$ cat config.mk
export PLATFORM = ihp-sg13g2
export DESIGN_NAME = imem_boot_ctrl_flat
export DESIGN_NICKNAME = d
export VERILOG_FILES = /design/src/rtl/imem_boot_pkg.sv /design/src/rtl/imem_boot_ctrl_if.sv /design/src/rtl/imem_boot_ctrl_byte_packer.sv /design/src/rtl/imem_boot_ctrl.sv /design/src/flat_wrapper.sv
export SDC_FILE = /design/constraint.sdc
export NUM_CORES = 1
export LEC_CHECK = 0
export BUFFER_PORTS_ARGS = -buffer_cell sg13g2_buf_2
export CORE_UTILIZATION = 30
export DETAILED_ROUTE_END_ITERATION = 16
export GPL_TIMING_DRIVEN = 0
export PLACE_DENSITY_LB_ADDON = 0.1
export SYNTH_ARGS = -nofsm -noshare
export SYNTH_HDL_FRONTEND = slang
export SYNTH_SLANG_ARGS = --single-unit
$ cat constraint.sdc
create_clock -name clock -period 2.6 [get_ports clock]
set_clock_uncertainty 0.1 [all_clocks]
set_input_delay 0.52 -clock clock [delete_from_list [all_inputs] [get_ports clock]]
set_output_delay 0.52 -clock clock [all_outputs]
set_load 0.005 [all_outputs]
$ cat src/rtl/imem_boot_pkg.sv
// Shared types and constants for the instruction-memory boot loader.
package imem_boot_pkg;

  typedef enum logic [1:0] {
    IDLE,
    LOAD,
    FINISH,
    RUN
  } state_t;

  localparam int BYTES_PER_WORD = 4;

  // A load length spans 0..DEPTH inclusive, so it needs one bit more than a word index.
  localparam int LEN_EXTRA_W = 1;

endpackage

$ cat src/rtl/imem_boot_ctrl_if.sv
// Byte-stream, instruction-memory and core-control signals of the boot loader.
interface imem_boot_ctrl_if
  import imem_boot_pkg::*;
#(
  parameter int ADDR_W = 5
);

  logic                          start;
  logic [ADDR_W+LEN_EXTRA_W-1:0] load_len;
  logic                          byte_valid;
  logic [7:0]                    byte_data;
  logic                          byte_ready;
  logic [31:0]                   cpu_pc;
  logic [31:0]                   imem_addr;
  logic [31:0]                   imem_wreg;
  logic [31:0]                   imem_wdata;
  logic                          imem_we;
  logic                          cpu_stall;
  logic                          busy;
  logic                          done;

  modport master (
    output start, load_len, byte_valid, byte_data, cpu_pc,
    input  byte_ready, imem_addr, imem_wreg, imem_wdata, imem_we, cpu_stall, busy, done
  );

  modport slave (
    input  start, load_len, byte_valid, byte_data, cpu_pc,
    output byte_ready, imem_addr, imem_wreg, imem_wdata, imem_we, cpu_stall, busy, done
  );

endinterface

$ cat src/rtl/imem_boot_ctrl_byte_packer.sv
// Packs accepted bytes little-endian into 32-bit words; the fourth byte is used live
// together with the three held bytes, so the word is ready in the cycle it completes.
module byte_packer
  import imem_boot_pkg::*;
(
  input  logic        clock,
  input  logic        reset,
  input  logic        accept,
  input  logic        clear,
  input  logic [7:0]  data_byte,
  output logic [31:0] word,
  output logic        word_valid
);

  localparam int                CNT_W     = $clog2(BYTES_PER_WORD);
  localparam logic [CNT_W-1:0]  LAST_BYTE = CNT_W'(BYTES_PER_WORD - 1);
  localparam logic [CNT_W-1:0]  CNT_ONE   = CNT_W'(1);

  logic [CNT_W-1:0] byte_idx;
  logic [23:0]      held;

  always_ff @(posedge clock) begin
    if (reset || clear) begin
      byte_idx <= '0;
    end else if (accept) begin
      byte_idx <= byte_idx + CNT_ONE;
    end
  end

  // Shift right so the earliest byte ends up in the least significant lane.
  always_ff @(posedge clock) begin
    if (accept) begin
      held <= {data_byte, held[23:8]};
    end
  end

  assign word       = {data_byte, held};
  assign word_valid = accept && (byte_idx == LAST_BYTE);

endmodule

$ cat src/rtl/imem_boot_ctrl.sv
// Boot/load controller: streams bytes into instruction memory while stalling the core,
// then releases the core and forwards its PC as a word index.
module imem_boot_ctrl
  import imem_boot_pkg::*;
#(
  parameter int DEPTH  = 32,
  parameter int ADDR_W = 5
)(
  input logic             clock,
  input logic             reset,
  imem_boot_ctrl_if.slave bus
);

  localparam int                LEN_W   = ADDR_W + LEN_EXTRA_W;
  localparam logic [LEN_W-1:0]  LEN_ONE = LEN_W'(1);
  localparam logic [ADDR_W-1:0] IDX_ONE = ADDR_W'(1);

  state_t            state;
  logic [LEN_W-1:0]  len;
  logic [ADDR_W-1:0] word_idx;
  logic [ADDR_W-1:0] wreg;
  logic [31:0]       wdata;
  logic              byte_ready;
  logic              we;
  logic              stall;
  logic              busy;
  logic              done;

  logic              accept;
  logic              clear;
  logic              word_valid;
  logic [31:0]       word;
  logic [LEN_W-1:0]  start_len;
  logic              unused_pc;

  function automatic logic [LEN_W-1:0] clamp_len(input logic [LEN_W-1:0] req);
    return (req > LEN_W'(DEPTH)) ? LEN_W'(DEPTH) : req;
  endfunction

  assign accept    = byte_ready && bus.byte_valid;
  assign clear     = bus.start && ((state == IDLE) || (state == RUN));
  assign start_len = clamp_len(bus.load_len);

  byte_packer u_packer (
    .clock      (clock),
    .reset      (reset),
    .accept     (accept),
    .clear      (clear),
    .data_byte  (bus.byte_data),
    .word       (word),
    .word_valid (word_valid)
  );

  // Outputs are registered from the next state, so they line up with the state they describe.
  always_ff @(posedge clock) begin
    if (reset) begin
      state      <= IDLE;
      len        <= '0;
      word_idx   <= '0;
      wreg       <= '0;
      wdata      <= '0;
      byte_ready <= 1'b0;
      we         <= 1'b0;
      stall      <= 1'b1;
      busy       <= 1'b0;
      done       <= 1'b0;
    end else begin
      we   <= 1'b0;
      done <= 1'b0;
      case (state)
        IDLE, RUN: begin
          if (bus.start) begin
            len      <= start_len;
            word_idx <= '0;
            if (start_len == '0) begin
              state <= RUN;
              done  <= 1'b1;
              stall <= 1'b0;
            end else begin
              state      <= LOAD;
              byte_ready <= 1'b1;
              busy       <= 1'b1;
              stall      <= 1'b1;
            end
          end
        end
        LOAD: begin
          if (word_valid) begin
            we       <= 1'b1;
            wreg     <= word_idx;
            wdata    <= word;
            word_idx <= word_idx + IDX_ONE;
            if ((LEN_W'(word_idx) + LEN_ONE) == len) begin
              state      <= FINISH;
              byte_ready <= 1'b0;
            end
          end
        end
        FINISH: begin
          state <= RUN;
          done  <= 1'b1;
          stall <= 1'b0;
          busy  <= 1'b0;
        end
        default: begin
          state <= IDLE;
        end
      endcase
    end
  end

  // Byte PC to word index; the low two bits select a byte within the word and are dropped.
  assign bus.imem_addr  = {2'b00, bus.cpu_pc[31:2]};
  assign unused_pc      = ^bus.cpu_pc[1:0];

  assign bus.byte_ready = byte_ready;
  assign bus.imem_we    = we;
  assign bus.imem_wreg  = {{(32-ADDR_W){1'b0}}, wreg};
  assign bus.imem_wdata = wdata;
  assign bus.cpu_stall  = stall;
  assign bus.busy       = busy;
  assign bus.done       = done;

endmodule
$ cat src/flat_wrapper.sv
// flat-port wrapper written by rule: the top's interface ports become plain ports
module imem_boot_ctrl_flat import imem_boot_pkg::*;
#(
  parameter int DEPTH  = 32,
  parameter int ADDR_W = 5
)
  (clock, reset, bus_start, bus_load_len, bus_byte_valid, bus_byte_data, bus_cpu_pc, bus_byte_ready, bus_imem_addr, bus_imem_wreg, bus_imem_wdata, bus_imem_we, bus_cpu_stall, bus_busy, bus_done);
  imem_boot_ctrl_if #(.ADDR_W(ADDR_W)) bus_i ();
  input logic clock;
  input logic reset;
  input wire logic [$bits(bus_i.start)-1:0] bus_start;
  input wire logic [$bits(bus_i.load_len)-1:0] bus_load_len;
  input wire logic [$bits(bus_i.byte_valid)-1:0] bus_byte_valid;
  input wire logic [$bits(bus_i.byte_data)-1:0] bus_byte_data;
  input wire logic [$bits(bus_i.cpu_pc)-1:0] bus_cpu_pc;
  output wire logic [$bits(bus_i.byte_ready)-1:0] bus_byte_ready;
  output wire logic [$bits(bus_i.imem_addr)-1:0] bus_imem_addr;
  output wire logic [$bits(bus_i.imem_wreg)-1:0] bus_imem_wreg;
  output wire logic [$bits(bus_i.imem_wdata)-1:0] bus_imem_wdata;
  output wire logic [$bits(bus_i.imem_we)-1:0] bus_imem_we;
  output wire logic [$bits(bus_i.cpu_stall)-1:0] bus_cpu_stall;
  output wire logic [$bits(bus_i.busy)-1:0] bus_busy;
  output wire logic [$bits(bus_i.done)-1:0] bus_done;
  assign bus_i.start = bus_start;
  assign bus_i.load_len = bus_load_len;
  assign bus_i.byte_valid = bus_byte_valid;
  assign bus_i.byte_data = bus_byte_data;
  assign bus_i.cpu_pc = bus_cpu_pc;
  assign bus_byte_ready = bus_i.byte_ready;
  assign bus_imem_addr = bus_i.imem_addr;
  assign bus_imem_wreg = bus_i.imem_wreg;
  assign bus_imem_wdata = bus_i.imem_wdata;
  assign bus_imem_we = bus_i.imem_we;
  assign bus_cpu_stall = bus_i.cpu_stall;
  assign bus_busy = bus_i.busy;
  assign bus_done = bus_i.done;
  imem_boot_ctrl #(.DEPTH(DEPTH), .ADDR_W(ADDR_W)) u_core (.clock(clock), .reset(reset), .bus(bus_i));
endmodule
# Yosys cells after proc, flatten, opt, wreduce, memory -nomap -nowiden
# Index checks and enable logic that the tools add are counted.
# word_totals
out_inout_bits	101
input_bits	50
register_bits	81
# op_classes
eq_ne	9
add_sub_neg	3
n_reduce_logical	18
n_mux	22
n_lt_le_gt_ge	1
bitwise_logic	1
# ops
cell	n
$mux W5	2
$pmux W5 S2	1
$mux W1	9
$reduce_and A3 Y1	3
$mux W2	4
$pmux W1 S2	4
$add A5 B1 Y6 const B	1
$eq A2 B2 Y1 const B	3
$eq A6 B6 Y1	1
$gt A6 B6 Y1 const B	1
$logic_not A6 Y1	1
$mux W6	1
$ne A2 B2 Y1 const B	3
$pmux W2 S3	1
$reduce_and A2 Y1	3
$add A5 B1 Y5 const B	1
$reduce_and A5 Y1	1
$reduce_bool A2 Y1	2
$reduce_or A2 Y1	2
$logic_and A1 B1 Y1	3
$add A2 B1 Y2 const B	1
$eq A2 B1 Y1 const B	1
$logic_not A2 Y1	1
$logic_or A1 B1 Y1	2
other kinds (2)	2

# Logic depth before layout (Yosys ltp)
# Gate-level depths: netlist of run 1.
# depth
ltp_word	6
ltp_mapped	8
depth_no_buf	5

# Cells and area by module
# Synthesis of run 1 repeated with hierarchy kept, for this count alone.
# unflattened
hier_cells	416
hier_area_um2	7145.1
# modules_own_cells
module	cells_each	instances	area_per_inst_um2	seq_area_each_um2
imem_boot_ctrl	348	1	5147.5	2694.4
byte_packer	68	1	1997.7	1273.7

# Worst setup path after synthesis of run 1
# OpenSTA, ideal clock, no wires.
# synth_timing
kind	input-to-reg
from	input port bus_byte_valid
to	register u_core.word_idx[3]
path_buffers	3
required_ns	2.374
path_slack_ns	1.197
setup_time_ns	0.126
arrival_ns	1.177
stages	7
cell_sequence	and2_1 buf_8 nand4_1 buf_2 buf_4 or3_1 a21oi_1
# synth_between
elab_chain_cells	4
# synth_lines
item	line	source
start: declaration	flat_wrapper.sv:13	input wire logic [$bits(bus_i.byte_valid)-1:0] bus_byte_valid;
$logic_and A1 B1 Y1	imem_boot_ctrl.sv:40	assign accept = byte_ready && bus.byte_valid;
$logic_and A1 B1 Y1	imem_boot_ctrl_byte_packer.sv:38	assign word_valid = accept && (byte_idx == LAST_BYTE);
$ne A2 B2 Y1 (no line)	--	
$reduce_and A3 Y1 (no line)	--	
end signal: assignment	imem_boot_ctrl.sv:92	word_idx <= word_idx + IDX_ONE;
end: declaration	imem_boot_ctrl.sv:20	logic [ADDR_W-1:0] word_idx;
# Every way passes these cells.
# A chain may end at the register's enable or synchronous reset.

# Worst setup path in the final report of run 1
# layout_timing
from	input port bus_byte_valid
to	register u_core.wdata[17], in the netlist u_core.bus.imem_wdata[17]
# layout_between
elab_chain_cells	3
# layout_lines
item	line	source
$logic_and A1 B1 Y1	imem_boot_ctrl.sv:40	
$logic_and A1 B1 Y1	imem_boot_ctrl_byte_packer.sv:38	
$reduce_and A2 Y1 (no line)	--	
end signal: assignment	imem_boot_ctrl.sv:91	wdata <= word;
end: declaration	imem_boot_ctrl.sv:22	logic [31:0] wdata;
# Every way passes these cells.

==> impl_metrics.tcl, run 1 <==
set metrics [dict create \
    status "finished with violations" \
    violations "max-fanout violations" \
    arrival_ps 1840 \
    syn_inst 403 \
    muxShareOfSynthArea_pct 6.20 \
    clk_pin_slew_worst_paths_ps 30 \
    drv_slew 0 \
    dieArea_um2 35400 \
    cts.repair.resized 0 \
    final_antenna_net_count 0 \
    hold_buffers 0 \
    layout.nets 688 \
    ys_seq_area_share_pct 56.5 \
    place_area_um2 8760 \
    final_util_pct 41.5 \
    min_path_cells 2 \
    vias 3114 \
    crit_path_max_fanout 8 \
    rsz0062_at_grt "no" \
    power.total_mw 3.62 \
    crit_start "bus_byte_valid" \
    start_util_pct 30.5 \
    place.gp.congestion 0.627 \
    nFillCells 1445 \
    grt_max_degree 17 \
    layout-drive-gt1-share_pct 18.7 \
    place_ws_ps 485 \
    synth_seq_cells 81 \
    cts_tree "done" \
    design_area_um2 9590 \
    crit_required_ps 2670 \
    drt_iter0_drc 85 \
    insertion_delay_ps 300 \
    post-cts-setup-buffers 0 \
    clock_sinks 81 \
    synth_top_area_share_pct 56.5 \
    period_minus_slack_ps 1770 \
    p_leak_nw 890 \
    post_synth_num_cell_types 34 \
    drt-total-wl_mm 15.4 \
    synth_comb_area_leader "simple AND/OR/NAND/NOR gates" \
    overflow 0 \
    syn_area_um2 7030 \
    cts_made_buffers 17 \
    io_buffer_count 89 \
    clk_path_buf_depth 2 \
    grt_pass1_wl_mm 23.5 \
    drt-wirelength-per-cell_um 23.6 \
    fin_cells 651 \
    synth_ff_type "dfrbpq_1" \
    p_per_area_nw_per_um2 377 \
    tns_ps 0 \
    area_delta_synth_final_pct 36.4 \
    die_x_um 188 \
    r2r_end "u_core.bus.imem_wdata[17]" \
    rows 40 \
    antenna_found_initial 0 \
    drc 0 \
    ioPinCount 151 \
    via_per_inst 4.78 \
    die_height_um 188 \
    setup_ws_ps 825 \
    htreeDepth 4 \
    reg2reg_setup_slack_ps 860 \
    cts_root_buf "buf_8" \
    path_cells "buf_2 > nand3_1 > nor3_2 > buf_8 > buf_1 > buf_8 > buf_1 > nand2_1 > a21oi_1" \
    ys_warn_count 1 \
    nWellTaps 0 \
    setup_viol 0 \
    yosys.area.top_type "dfrbpq_1" \
    first_global_vias 3401 \
    avgSynthCellArea_um2 17.4 \
    dp_hpwl_mm 12.7 \
    placed_cells 619 \
    cp_slowest_cell "nor3_2" \
    top_layer "Metal4" \
    max_freq_ghz 0.563 \
    synth-simple-area-share_pct 17.6 \
    period_share_pct 68.3 \
    metal4_length_um 74 \
    synth.area.top_cells "dfrbpq_1, nand2_1, buf_1" \
    max_stage_delay_ps 260 \
    peakVddDrop_v 0.00418 \
    synth_compound_area_share_pct 8.21 \
    holdWs_ps 195 \
    drv_fanout 1 \
    core_um2 23100 \
    dr.pass1.iters 4 \
    cp-endpoint "u_core.bus.imem_wdata[17]" \
    synth_xor_area_share_pct 1.45 \
    end_kind "flop" \
    cap_violations 0 \
    reg2reg_depth 8 \
    n_antenna_cell 0 \
    wl_metal2_mm 7.50 \
    finalHoldViolCount 0 \
    hold_class "flop to flop" \
    tightest_slew_ps 269 \
    gr-usage-all-layers_pct 5.99 \
    cp-start-kind "input pin" \
    r2r-start "u_core.u_packer.byte_idx[0]" \
    worstSetupPathType "input pin to flop" \
    slew_headroom_pct 89.3 \
    wl_metal3_mm 7.77 \
]
cell usage after synthesis, types with 4 or more instances:
library cell  count
nor2b_1           4
dfrbpq_1         81
a21oi_1          51
o21ai_1           7
nand2_1          82
buf_8             5
buf_2             6
mux2_1           24
inv_1             4
xnor2_1           5
nor2_1            9
nor3_1           10
buf_1            67
nand3b_1          7
nand3_1           4
and2_1            5
placed cells by master, fill, tap and decap left out, types with 3 or more instances in the layout:
master,netlist,final
a21oi_1,51,51
and2_1,5,5
buf_1,67,86
buf_16,0,16
buf_2,6,95
buf_8,5,6
dfrbpq_1,81,81
inv_1,4,19
mux2_1,24,24
nand2_1,82,82
nand2b_1,3,3
nand3_1,4,4
nand3b_1,7,7
nand4_1,3,3
nor2_1,9,9
nor2b_1,4,4
nor3_1,10,10
nor4_1,3,3
o21ai_1,7,7
or3_1,3,3
tiehi,1,81
tielo,1,29
xnor2_1,5,5
power by group:
group / internal (mW) / switching, mW
registers: 1.93 / 0.0853
logic: 0.145 / 0.0971
clock network: 0.937 / 0.420
state kept, by name, summed over array words and instances, names as in the netlist, 2 cells and up:
signal / flops
u_core.u_packer.held: 24
u_core.bus.imem_wdata: 32
u_core.len: 6
u_core.state: 2
u_core.word_idx: 5
u_core.wreg: 5
u_core.u_packer.byte_idx: 2
critical path: cells and delay by family:
kind                   cells  cell delay (ps)
buffers and inverters      5              740
AOI/OAI and AO/OA          1               70
and+or+nand+nor            3              510
routing by layer:
layer   vias up  global-route usage [%]
Metal5        -                       0
Metal1     1733                       -
Metal4        0                       0
Metal2     1357                    13.6
Metal3       24                    10.6
cell families (layout without fill, tap and decap cells):
| kind of cell | count (synthesis) | count (layout) |
|---|---|---|
| buffers and inverters | 83 | 223 |
| muxes | 24 | 24 |
| other | 2 | 110 |
| and+or+nand+nor | 144 | 144 |
| DFF | 81 | 81 |
| xor gates and xnor gates | 7 | 7 |
| AOI/OAI and AO/OA | 62 | 62 |
cell type report:
| cell class | instances | area (µm²) | area share [%] |
|---|---|---|---|
| repair buffers | 108 | 945 | 9.86 |
| flip-flops and latches | 81 | 3970 | 41.4 |
| inverters | 4 | 21.8 | 0.227 |
| clock buffers | 17 | 749 | 7.81 |
| clock inverters | 15 | 81.6 | 0.851 |
| tie cells | 110 | 798 | 8.33 |
| plain buffers | 79 | 673 | 7.02 |
| multi-input cells | 237 | 2350 | 24.5 |
how the worst min path moves through the flow:
stage	endpoint	from	slack, ps
finish	u_core.bus.imem_wdata[6]	u_core.u_packer.held[6]	190
global route	u_core.bus.imem_wdata[27]	u_core.bus.imem_wdata[27]	210
detailed placement	u_core.bus.imem_wdata[6]	u_core.bus.imem_wdata[6]	190
floorplan	u_core.bus.imem_wdata[0]	u_core.u_packer.held[0]	170
CTS	u_core.bus.imem_wdata[6]	u_core.bus.imem_wdata[6]	200
global placement	u_core.bus.imem_wdata[28]	u_core.bus.imem_wdata[28]	190
No activity file was read; power rests on OpenSTA's default activity.
==> inputs of run 2 (changes only) <==
==> constraint.sdc (replaced) <==
create_clock -name clock -period 1.53 [get_ports clock]
set_clock_uncertainty 0.1 [all_clocks]
set_input_delay 0.306 -clock clock [delete_from_list [all_inputs] [get_ports clock]]
set_output_delay 0.306 -clock clock [all_outputs]
set_load 0.005 [all_outputs]
==> impl_metrics.tcl, run 2 (synthesis gave the netlist of run 1 again) <==
set metrics [dict create \
    via_per_inst 4.78 \
    worstSetupPathType "flop to flop" \
    crit_required_ps 1600 \
    hold_class "input pin to flop" \
    hold_start "bus_byte_data[4]" \
    slew_headroom_pct 89.4 \
    reg2reg_depth 10 \
    r2r-start "u_core.bus.byte_ready" \
    clkPwrFrac_pct 37.5 \
    die_height_um 188 \
    first_global_vias 3412 \
    nFillCells 1445 \
    n_antenna_cell 0 \
    drt-total-wl_mm 15.4 \
    drv_slew 0 \
    area_delta_synth_final_pct 37.2 \
    power.share.sequential_pct 55.8 \
    drt-wirelength-per-cell_um 23.6 \
    intPower_mw 5.13 \
    grt_pass1_wl_mm 23.5 \
    setup_viol 0 \
    min_path_cells 3 \
    layout-drive-gt1-share_pct 19.9 \
    dp_hpwl_mm 12.7 \
    gr-usage-all-layers_pct 6.01 \
    rsz0062_at_grt "no" \
    largest_register_ffs 32 \
    hold_buffers 0 \
    drv_fanout 1 \
    layout.cells.most_common "buf_2" \
    max_freq_ghz 0.714 \
    dr.pass1.iters 4 \
    metal4_length_um 90 \
    wl_metal2_mm 7.49 \
    finalHoldViolCount 0 \
    tightest_slew_ps 266 \
    layout.nets 691 \
    violations "max-fanout violations" \
    setup_ws_ps 128 \
    worst_path_dominant_cell_family "buffers and inverters" \
    path_cells "and2_1 > buf_8 > buf_4 > nand4_1 > buf_4 > buf_4 > buf_2 > nor2_1 > o21ai_1 > a21oi_1" \
    period_share_pct 91.6 \
    place.gp.congestion 0.627 \
    cap_violations 0 \
    die_x_um 188 \
    antenna_found_initial 0 \
    p_sw_share_pct 16.7 \
    wl_metal3_mm 7.84 \
    htreeDepth 4 \
    comb_power_share_pct 6.8 \
    max_stage_delay_ps 210 \
    ioPinCount 151 \
    drc 0 \
    p_per_area_nw_per_um2 638 \
    cp_slowest_cell "dfrbpq_2" \
    cts_made_buffers 17 \
    critPathBufInv 5 \
    status "finished with violations" \
    top_layer "Metal4" \
    nWellTaps 0 \
    clk_pin_slew_worst_paths_ps 30 \
    cpMostUsedCell "buf_4" \
    peakVddDrop_v 0.00711 \
    core_um2 23100 \
    place_ws_ps -371 \
    overflow 0 \
    insertion_delay_ps 300 \
    crit_path_max_fanout 8 \
    reg2reg_setup_slack_ps 130 \
    grt_max_degree 17 \
    cts_root_buf "buf_8" \
    period_minus_slack_ps 1400 \
    cp-start-kind "flop" \
    clock_sinks 81 \
    r2r_end "u_core.word_idx[4]" \
    dieArea_um2 35400 \
    p_leak_nw 888 \
    final_antenna_net_count 0 \
    vias 3127 \
    holdPathEnd "u_core.bus.imem_wdata[28]" \
    arrival_ps 1470 \
    io_buffer_count 89 \
    p_switching_mw 1.03 \
    rows 40 \
    clk_path_buf_depth 2 \
    end_kind "flop" \
    cts_tree "done" \
    layout_common_cells "buf_2, buf_1, nand2_1" \
    start_util_pct 30.5 \
    holdWs_ps 93.0 \
    drt_iter0_drc 78 \
]
-- run 2: worst max path at each step --
| stage | from | depth (start not counted) | to |
|---|---|---|---|
| after global routing | u_core.word_idx[0] | 7 | u_core.bus.byte_ready |
| final | u_core.bus.byte_ready | 10 | u_core.word_idx[4] |
| after CTS | u_core.bus.byte_ready | 9 | u_core.word_idx[3] |
| after global placement | bus_byte_valid | 7 | u_core.wreg[4] |
| after floorplan | bus_byte_valid | 7 | u_core.word_idx[3] |
| after detailed placement | bus_byte_valid | 9 | u_core.bus.imem_wdata[17] |
-- run 2: area by class of cell --
cell class	instances	area [µm²]	share of cell area, %
inverter	4	21.8	0.226
buffer	79	679	7.04
clock inverter	15	81.6	0.847
clock buffer	17	749	7.77
multi-input combinational	237	2360	24.4
timing repair buffer	111	989	10.3
tie	110	798	8.28
sequential	81	3970	41.2
-- run 2: timing repair --
item                                    in CTS  in global routing
setup buffers                                1                  2
endpoints found under the setup margin      40                 29
gates resized for setup                      5                  5
pin swaps                                    1                  3
-- run 2: worst min-delay path, delay by kind of cell --
family	cells	cell delay, ps
compound gates	1	50
buf+inv	1	60
simple gates	1	30
-- run 2: power groups by stage --
stage	Sequential (mW)	Combinational (mW)	Clock, mW
6_report	3.43	0.416	2.31
5_1_grt	3.47	0.465	2.46
4_1_cts	3.44	0.410	2.36
3_5_place_dp	3.47	0.409	0
3_3_place_gp	3.46	0.397	0
2_1_floorplan	3.40	0.305	0
-- run 2: per-layer routing --
metal | up-vias | global-route usage [%]
Metal5 | - | 0
Metal4 | 0 | 0
Metal3 | 28 | 10.6
Metal2 | 1359 | 13.6
Metal1 | 1740 | -
-- run 2: stage by stage --
step / instance area (µm²) / total power [mW] / util, % / TNS, ps / instances
2_1_floorplan: 7810 / 3.70 / - / 0 / 511
3_3_place_gp: 8620 / 3.86 / 37.4 / 0 / 600
3_5_place_dp: 8760 / 3.87 / 37.9 / -10410 / 619
4_1_cts: 9610 / 6.21 / 41.6 / 0 / 652
5_1_grt: 9650 / 6.39 / 41.8 / 0 / 654
6_report: 9650 / 6.16 / 41.8 / 0 / 654
==> inputs of run 3 (changes only) <==
--- a/config.mk
+++ b/config.mk
@@ -6,6 +6,7 @@
 export NUM_CORES = 1
 export LEC_CHECK = 0
 export BUFFER_PORTS_ARGS = -buffer_cell sg13g2_buf_2
+export CORE_ASPECT_RATIO = 0.6
 export CORE_UTILIZATION = 30
 export DETAILED_ROUTE_END_ITERATION = 16
 export GPL_TIMING_DRIVEN = 0
==> impl_metrics.tcl, run 3 (synthesis gave the netlist of run 1 again) <==
set metrics [dict create \
    arrival_ps 1490 \
    reg2reg_setup_slack_ps 100 \
    path_cells "nand2b_2 > nor3_2 > buf_8 > buf_4 > buf_8 > buf_2 > nand2_1 > a21oi_1" \
    dieArea_um2 35700 \
    die_x_um 233 \
    first_global_vias 3420 \
    clk_path_buf_depth 2 \
    period_minus_slack_ps 1430 \
    nFillCells 1402 \
    gr-usage-all-layers_pct 6.40 \
    drc 0 \
    peakVddDrop_v 0.0135 \
    max_stage_delay_ps 240 \
    setup_ws_ps 99.3 \
    layout.nets 689 \
    vias 3087 \
    hold_buffers 0 \
    rsz0062_at_grt "no" \
    final_util_pct 43.0 \
    p_leak_nw 846 \
    design_area_um2 9620 \
    core_um2 22400 \
    cp-start-kind "flop" \
    rows 30 \
    antenna_found_initial 0 \
    final_antenna_net_count 0 \
    r2r_end "u_core.bus.imem_wdata[18]" \
    hold_start "bus_byte_data[2]" \
    p_per_area_nw_per_um2 644 \
    drt-total-wl_mm 16.9 \
    crit_path_max_fanout 8 \
    largest_register_ffs 32 \
    layout-drive-gt1-share_pct 20.1 \
    n_antenna_cell 0 \
    setup_viol 0 \
    grt_pass1_wl_mm 25.5 \
    cp_slowest_cell "dfrbpq_1" \
    worstSetupPathType "flop to flop" \
    period_share_pct 93.5 \
    drv_slew 0 \
    clk_pin_slew_worst_paths_ps 30 \
    violations "max-fanout violations" \
    status "finished with violations" \
    drt-wirelength-per-cell_um 25.8 \
    min_path_cells 3 \
    fin_cells 652 \
    worst_path_dominant_cell_family "buffers and inverters" \
    reg2reg_depth 8 \
    layout.cells.most_common "buf_2" \
    r2r-start "u_core.state[1]" \
    io_buffer_count 89 \
    cts_made_buffers 17 \
    holdPathEnd "u_core.bus.imem_wdata[26]" \
    grt_max_degree 17 \
    cts_root_buf "buf_8" \
    slew_headroom_pct 91.3 \
    area_delta_synth_final_pct 36.9 \
    critPathBufInv 4 \
    ioPinCount 151 \
    hold_class "input pin to flop" \
    die_height_um 154 \
    insertion_delay_ps 290 \
    clock_sinks 81 \
    dr.pass1.iters 4 \
    nWellTaps 0 \
    overflow 0 \
    htreeDepth 4 \
    place_ws_ps -360 \
    tightest_slew_ps 219 \
    placed_cells 619 \
    max_freq_ghz 0.699 \
    place.gp.congestion 0.506 \
    layout_common_cells "buf_2, nand2_1, dfrbpq_1, tiehi, buf_1" \
    crit_required_ps 1590 \
    start_util_pct 31.4 \
    drt_iter0_drc 97 \
    place_area_um2 8760 \
    cts_tree "done" \
    cpMostUsedCell "buf_8" \
    dp_hpwl_mm 14.0 \
    cap_violations 0 \
    drv_fanout 1 \
    via_per_inst 4.73 \
    finalHoldViolCount 0 \
    end_kind "flop" \
]
-- run 3: tightest hold or removal path, stage by stage --
cell and delay [ps]:
buf_2 70, nand2_1 30, a21oi_1 50
-- run 3: timing repair --
action	4_1_cts	5_1_grt
setup endpoints to repair	25	33
resized for setup	6	4
setup buffers	1	0
hold endpoints to repair	0	0
pin swaps	1	1
-- run 3: layout make-up --
cell class              count  area (µm²)  area share [%]
flip-flops and latches     81        3970            41.2
multi-input cells         237        2360            24.5
repair buffers            109         971            10.1
tie cells                 110         798            8.30
clock buffers              17         749            7.79
plain buffers              79         673            6.99
clock inverters            15        81.6           0.848
inverters                   4        21.8           0.226
-- run 3: metal layers --
layer	part of all wire [%]	global-route usage, %	vias up	routed length (µm)
Metal1	-	-	1725	-
Metal2	51	14.2	1356	8530
Metal3	49	11.6	6	8280
Metal4	0.21	0	0	36
Metal5	0	0	-	0
-- run 3: stage by stage --
| stage | power [mW] | hold WS [ps] | setup TNS, ps |
|---|---|---|---|
| finish | 6.20 | 101 | 0 |
| CTS | 6.24 | 83.1 | 0 |
| global route | 6.43 | 80.6 | 0 |
| detailed placement | 3.89 | 187 | -7350 |
| global placement | 3.88 | 189 | 0 |
| floorplan | 3.70 | 173 | 0 |
-- run 3: where the power goes --
part | switching (mW) | total [mW] | internal, mW
Clock | 0.730 | 2.32 | 1.59
Sequential | 0.162 | 3.45 | 3.29
Combinational | 0.176 | 0.426 | 0.250
Total | 1.07 | 6.20 | 5.13
-- run 3: worst max-delay path by stage --
stage | slack, ps | cells after the start | from | end
6_report | 100 | 8 | u_core.state[1] | u_core.bus.imem_wdata[18]
5_1_grt | 2 | 8 | u_core.state[1] | u_core.bus.imem_wdata[18]
4_1_cts | 20 | 7 | u_core.bus.byte_ready | u_core.state[1]
3_5_place_dp | -360 | 9 | bus_byte_valid | u_core.bus.imem_wdata[18]
3_3_place_gp | 140 | 7 | bus_byte_valid | u_core.bus.imem_wdata[18]
2_1_floorplan | 340 | 7 | bus_byte_valid | u_core.word_idx[3]
